`config.mk`:
```
export PLATFORM = ihp-sg13g2
export DESIGN_NAME = reg_status_table
export DESIGN_NICKNAME = d
export VERILOG_FILES = /design/src/rtl/reg_status_table.sv
export SDC_FILE = /design/constraint.sdc
export NUM_CORES = 2
export LEC_CHECK = 0
export BUFFER_PORTS_ARGS = -buffer_cell sg13g2_buf_2
export CAP_MARGIN = 20
export CORE_MARGIN = 25
export CORE_UTILIZATION = 50
export CTS_BUF_LIST = sg13g2_buf_2
export DETAILED_ROUTE_END_ITERATION = 10
export PLACE_DENSITY = 0.76
export SLEW_MARGIN = 0
export SYNTH_ARGS = -nofsm -noshare
export SYNTH_HDL_FRONTEND = slang
export SYNTH_SLANG_ARGS = --single-unit
```
`constraint.sdc`:
```
create_clock -name clk -period 2.1 [get_ports clk]
set_clock_uncertainty 0.15 [all_clocks]
set_input_delay 0.315 -clock clk [delete_from_list [all_inputs] [get_ports clk]]
set_output_delay 0.315 -clock clk [all_outputs]
set_load 0.05 [all_outputs]
```
`src/rtl/reg_status_table.sv`:
```
// rtl/reg_status_table.sv - register result-status table for the Tomasulo issue path
//
// Purpose: resolves issuing source registers to ready values or producer tags,
// holds the operand bundle until the reservation station accepts it, records the
// accepted RS tag as the pending producer of the destination (and ICC), and
// snoops the CDB to retire pending tags into register values and ICC flags.
//
// Ports:
//   clk, rst                 clock, synchronous active-high reset
//   issue_valid/issue_ready  issue handshake from decode
//   issue_src1/2, issue_dst  architectural register numbers
//   issue_wr, issue_cc       instruction writes issue_dst / sets ICC
//   opnd_valid, opnd_tag_k,
//   opnd_val_k               operand bundle presented to the RS
//   in_rs_enable, in_rs_tag  RS accepted the bundle with this tag
//   in_CDB_*                 common data bus snoop (tag, value, ICC flags)
//   icc_tag, icc_flags       pending ICC producer and committed flags
module reg_status_table #(
  parameter int                  NUM_REGS    = 32,
  parameter int                  TAG_W       = 5,
  parameter logic [TAG_W-1:0]    INVALID_TAG = 5'b11111
) (
  input  logic             clk,
  input  logic             rst,
  input  logic             issue_valid,
  output logic             issue_ready,
  input  logic [4:0]       issue_src1,
  input  logic [4:0]       issue_src2,
  input  logic [4:0]       issue_dst,
  input  logic             issue_wr,
  input  logic             issue_cc,
  output logic             opnd_valid,
  output logic [TAG_W-1:0] opnd_tag_1,
  output logic [31:0]      opnd_val_1,
  output logic [TAG_W-1:0] opnd_tag_2,
  output logic [31:0]      opnd_val_2,
  input  logic             in_rs_enable,
  input  logic [TAG_W-1:0] in_rs_tag,
  input  logic             in_CDB_broadcast,
  input  logic [TAG_W-1:0] in_CDB_tag,
  input  logic [31:0]      in_CDB_val,
  input  logic [3:0]       in_ICC_flags,
  output logic [TAG_W-1:0] icc_tag,
  output logic [3:0]       icc_flags
);

  typedef enum logic {IDLE, WAIT_ALLOC} state_t;

  state_t             state;
  logic [31:0]        reg_val [NUM_REGS];
  logic [TAG_W-1:0]   reg_tag [NUM_REGS];
  logic [4:0]         dst_q;
  logic               wr_q;
  logic               cc_q;

  logic               cdb_hit;
  logic [TAG_W-1:0]   res_tag_1, res_tag_2;
  logic [31:0]        res_val_1, res_val_2;

  // A broadcast of INVALID_TAG would otherwise "retire" every ready register.
  assign cdb_hit = in_CDB_broadcast && (in_CDB_tag != INVALID_TAG);

  // Resolve one source against the table, bypassing a same-cycle CDB result so
  // the bundle never carries a tag whose broadcast is happening right now.
  always_comb begin
    res_tag_1 = INVALID_TAG;
    res_val_1 = '0;
    if (issue_src1 != 5'd0) begin
      if (reg_tag[issue_src1] == INVALID_TAG) begin
        res_val_1 = reg_val[issue_src1];
      end else if (cdb_hit && (in_CDB_tag == reg_tag[issue_src1])) begin
        res_val_1 = in_CDB_val;
      end else begin
        res_tag_1 = reg_tag[issue_src1];
      end
    end
  end

  always_comb begin
    res_tag_2 = INVALID_TAG;
    res_val_2 = '0;
    if (issue_src2 != 5'd0) begin
      if (reg_tag[issue_src2] == INVALID_TAG) begin
        res_val_2 = reg_val[issue_src2];
      end else if (cdb_hit && (in_CDB_tag == reg_tag[issue_src2])) begin
        res_val_2 = in_CDB_val;
      end else begin
        res_tag_2 = reg_tag[issue_src2];
      end
    end
  end

  always_ff @(posedge clk) begin
    if (rst) begin
      for (int r = 0; r < NUM_REGS; r++) begin
        reg_val[r] <= '0;
        reg_tag[r] <= INVALID_TAG;
      end
      icc_tag     <= INVALID_TAG;
      icc_flags   <= '0;
      state       <= IDLE;
      issue_ready <= 1'b1;
      opnd_valid  <= 1'b0;
      opnd_tag_1  <= '0;
      opnd_val_1  <= '0;
      opnd_tag_2  <= '0;
      opnd_val_2  <= '0;
      dst_q       <= '0;
      wr_q        <= 1'b0;
      cc_q        <= 1'b0;
    end else begin
      // CDB retirement. r0 is skipped so it can never leave its reset state.
      if (cdb_hit) begin
        for (int r = 1; r < NUM_REGS; r++) begin
          if (reg_tag[r] == in_CDB_tag) begin
            reg_val[r] <= in_CDB_val;
            reg_tag[r] <= INVALID_TAG;
          end
        end
        if (icc_tag == in_CDB_tag) begin
          icc_flags <= in_ICC_flags;
          icc_tag   <= INVALID_TAG;
        end
      end

      case (state)
        IDLE: begin
          if (issue_valid) begin
            dst_q       <= issue_dst;
            wr_q        <= issue_wr;
            cc_q        <= issue_cc;
            opnd_tag_1  <= res_tag_1;
            opnd_val_1  <= res_val_1;
            opnd_tag_2  <= res_tag_2;
            opnd_val_2  <= res_val_2;
            opnd_valid  <= 1'b1;
            issue_ready <= 1'b0;
            state       <= WAIT_ALLOC;
          end
        end
        WAIT_ALLOC: begin
          // Held operands keep snooping so the RS cannot miss a broadcast that
          // lands while the bundle is waiting.
          if (cdb_hit && (opnd_tag_1 == in_CDB_tag)) begin
            opnd_tag_1 <= INVALID_TAG;
            opnd_val_1 <= in_CDB_val;
          end
          if (cdb_hit && (opnd_tag_2 == in_CDB_tag)) begin
            opnd_tag_2 <= INVALID_TAG;
            opnd_val_2 <= in_CDB_val;
          end
          // Placed after the snoop so a new allocation overrides a same-edge
          // retirement of the old tag; the retired value is still written.
          if (in_rs_enable) begin
            if (wr_q && (dst_q != 5'd0)) begin
              reg_tag[dst_q] <= in_rs_tag;
            end
            if (cc_q) begin
              icc_tag <= in_rs_tag;
            end
            opnd_valid  <= 1'b0;
            issue_ready <= 1'b1;
            state       <= IDLE;
          end
        end
      endcase
    end
  end

endmodule
```
==> summary.txt <==
status: finished, violations left
failing checks: fanout limit, setup timing
GPL Wtd Cong: 0.581
vias in the first global route: 67509
DR vias: 72580
DIE HEIGHT: 573 um
Metal3 routed WL: 176 mm
hold_ws: 0.164 ns
compound-cell area share of the yosys netlist: 0.125
P_leak: 7570 nW
placed cells: 9950
initial core utilization: 0.506
RSZ-0062 raised after global routing: yes
Design Area, Final: 168000 um2
Metal4 wire length: 44.5 mm
Skew-Pair Late Insertion Delay: 0.89 ns
synthesized netlist cell count: 7877
Setup violations, final: 44
CP arrival: 2.77 ns
worst path bufs/invs: 4
CTS H-Tree Depth: 6
simple-gate share of the synthesized area: 0.172
GRT Resource Usage Total: 0.152
largest family of logic cells by synthesized area: simple AND/OR/NAND/NOR gates
Detail Route Antenna Nets: 0
slew margin rel.: 0.804
global-route wire length before repair: 570 mm
layout cell share with drive strength beyond 1: 0.145
Post-Syn Area: 137000 um2
CTS Buf Count: 378
commonest non-fill, non-tap cells in the layout: nand2_1 (1644), tiehi (1240), dfrbpq_1 (1186)
crit start category: flip-flop
Clock Path Buffers: 4
xor and xnor area share after synthesis: 0.0186
Synth Register Bits: 1240
Final HPWL DP: 309 mm
worst vdd ir: 0.0149 V
row cnt: 137
Final Cycle Share: 1.06
max-fanout violation count: 1
DR pass1 iterations: 5
io pins: 153
Tightest Pin Transition: 0.490 ns
CP max stage delay: 0.33 ns
wire per inst: 37.8 um
P per Cell Area: 286 nW/um2
Final TNS setup: -2.93 ns
Worst Setup Slack, final: -0.134 ns
category of the worst setup path capture point: flip-flop
drt total wl: 405 mm
CTS tree: done
gr ovfl total: 0
Non-Filler Instances: 10718
initial antenna violation count: 7
Crit Path Category: flip-flop to flip-flop
port bufs: 152
mux share of post-synthesis cell area: 0.161
initial DRC count: 7221
Max stage delay cell, worst path: nand4_1
Clock Tree Root: buf_2
Worst Path Required: 2.63 ns
commonest non-fill, non-tap cell in the layout: nand2_1
Synth Warn #: 1
core area: 270000 um2
DRC: 0
routed length on Metal2: 183 mm
Pwr Total: 47.9 mW
Die W: 573 um
Hold Violations, Final: 0
Tmin final: 2.23 ns
max-cap check violation count: 0
CTS clk-pin slew, worst paths: 0.06 ns
largest net degree at the start of global routing: 17
dominant synthesized flop cell: dfrbpq_1
Max FO, Critical Path: 8
synth unique cells: 40
placed inst area: 159000 um2
syn_area_per_cell: 17.4 um2
Clock Sinks: 1240
nets: 10607
register area share after synthesis: 0.444
crit-path leading delay family: compound AO/OA/AOI/OAI gates
critical-path cell list: mux2_1 > a22oi_1 > o21ai_1 > a22oi_1 > buf_2 > nand3_1 > a221oi_1 > nand4_1 > buf_8 > buf_16 > buf_2 > a221oi_1
die area: 328000 um2
FMAX: 0.448 GHz
tap cells: 0
Hold Crit Class: flip-flop to flip-flop
DR vias/cell: 6.77
Final Max Tran Viols: 0
Area growth, synth to finish: 22.5%
## where the power goes
| group | internal (mW) | switching (mW) |
|---|---|---|
| registers | 31.6 | 0.172 |
| clock network | 3.99 | 6.63 |
| logic | 2.53 | 2.99 |
## state kept, by name, indices dropped and copies added, names as in the netlist
signal       cells
opnd_val_2      32
wr_q             1
reg_val        992
opnd_val_1      32
opnd_tag_1       5
issue_ready      1
icc_flags        4
cc_q             1
dst_q            5
reg_tag        155
icc_tag          5
opnd_tag_2       5
opnd_valid       1
state            1
## through the flow
| stage | utilization | worst slack [ns] |
|---|---|---|
| floorplan | - | 0.124 |
| global placement | 0.589 | -0.711 |
| detailed placement | 0.589 | -0.931 |
| CTS | 0.616 | -0.0439 |
| global route | 0.619 | -0.176 |
| finish | 0.620 | -0.134 |
## worst paths after layout
kind | from | to | slack, ns | cells after the start
hold reg to reg | reg_val[6][30]$_SDFFCE_PN0P_ | reg_val[6][30]$_SDFFCE_PN0P_ | 0.16 | 2
setup / recovery | reg_tag[7][0]$_SDFFCE_PN1P_ | opnd_val_2[12]$_SDFFE_PP0P_ | -0.13 | 12
setup reg to reg | reg_tag[7][0]$_SDFFCE_PN1P_ | opnd_val_2[12]$_SDFFE_PP0P_ | -0.13 | 12
hold / removal | reg_val[6][30]$_SDFFCE_PN0P_ | reg_val[6][30]$_SDFFCE_PN0P_ | 0.16 | 2
## synth_stat cells (4+ instances only)
library cell | number | share of area
buf_1 | 585 | 0.031
a21o_1 | 6 | 0.00056
nor3_1 | 85 | 0.0056
mux4_1 | 498 | 0.14
buf_2 | 270 | 0.018
nor2b_1 | 41 | 0.0027
and2_1 | 53 | 0.0035
xor2_1 | 73 | 0.0077
a221oi_1 | 159 | 0.017
o21ai_1 | 783 | 0.052
a21oi_1 | 618 | 0.041
a22oi_1 | 181 | 0.014
nor4_2 | 12 | 0.0019
inv_1 | 45 | 0.0018
nor2b_2 | 5 | 0.00046
nor2_1 | 397 | 0.021
nor4_1 | 45 | 0.0036
inv_2 | 5 | 0.00027
nor3_2 | 4 | 0.00048
xnor2_1 | 102 | 0.011
nand3b_1 | 7 | 0.00065
nand2_1 | 1646 | 0.087
buf_16 | 13 | 0.0043
nand2b_1 | 502 | 0.033
nand4_1 | 12 | 0.00096
buf_8 | 72 | 0.012
nand3_1 | 82 | 0.0054
mux2_1 | 170 | 0.023
or4_1 | 19 | 0.0020
dfrbpq_1 | 1240 | 0.44
buf_4 | 109 | 0.012
or2_1 | 26 | 0.0017
## cells by family (layout without fill, tap and decap cells)
kind of cell,after synthesis,in the layout
other,1,1246
flip-flops,1240,1240
AND/OR/NAND/NOR,2946,2946
AO/OA/AOI/OAI,1748,1748
multiplexers,668,668
XOR/XNOR,175,175
buffers and inverters,1099,2695
## worst register-to-register path: cells and delay by family (launching register included)
kind	cells	stage delay [ns]
AO/OA/AOI/OAI	5	0.66
buffers and inverters	4	0.48
AND/OR/NAND/NOR	2	0.41
flip-flops	1	0.23
multiplexers	1	0.15
## repair_timing
action | CTS | global route
hold buffers | 151 | 17
endpoints found under the hold margin | 1236 | 157
setup buffers | 6 | 38
setup endpoints to repair | 52 | 82
gates resized for setup | 42 | 85
pin swaps | 29 | 56
## metal layers
metal | vias up | global-route usage | part of all wire
Metal1 | 33062 | - | -
Metal3 | 5103 | 0.240 | 0.43
Metal4 | 160 | 0.0250 | 0.11
Metal5 | - | 0.00164 | 0.0051
Metal2 | 34255 | 0.355 | 0.45
## area by class of cell
type                    instances  area, um2
clock buffers                 401       3640
tie cells                    1240       9000
repair buffers               2092      27700
flip-flops and latches       1240      60800
inverters                      50        281
fillers                     13151     103000
diodes                          6       32.7
clock inverters               152        864
multi-input cells            5537      65200
Power figures use the tool's default switching activity.
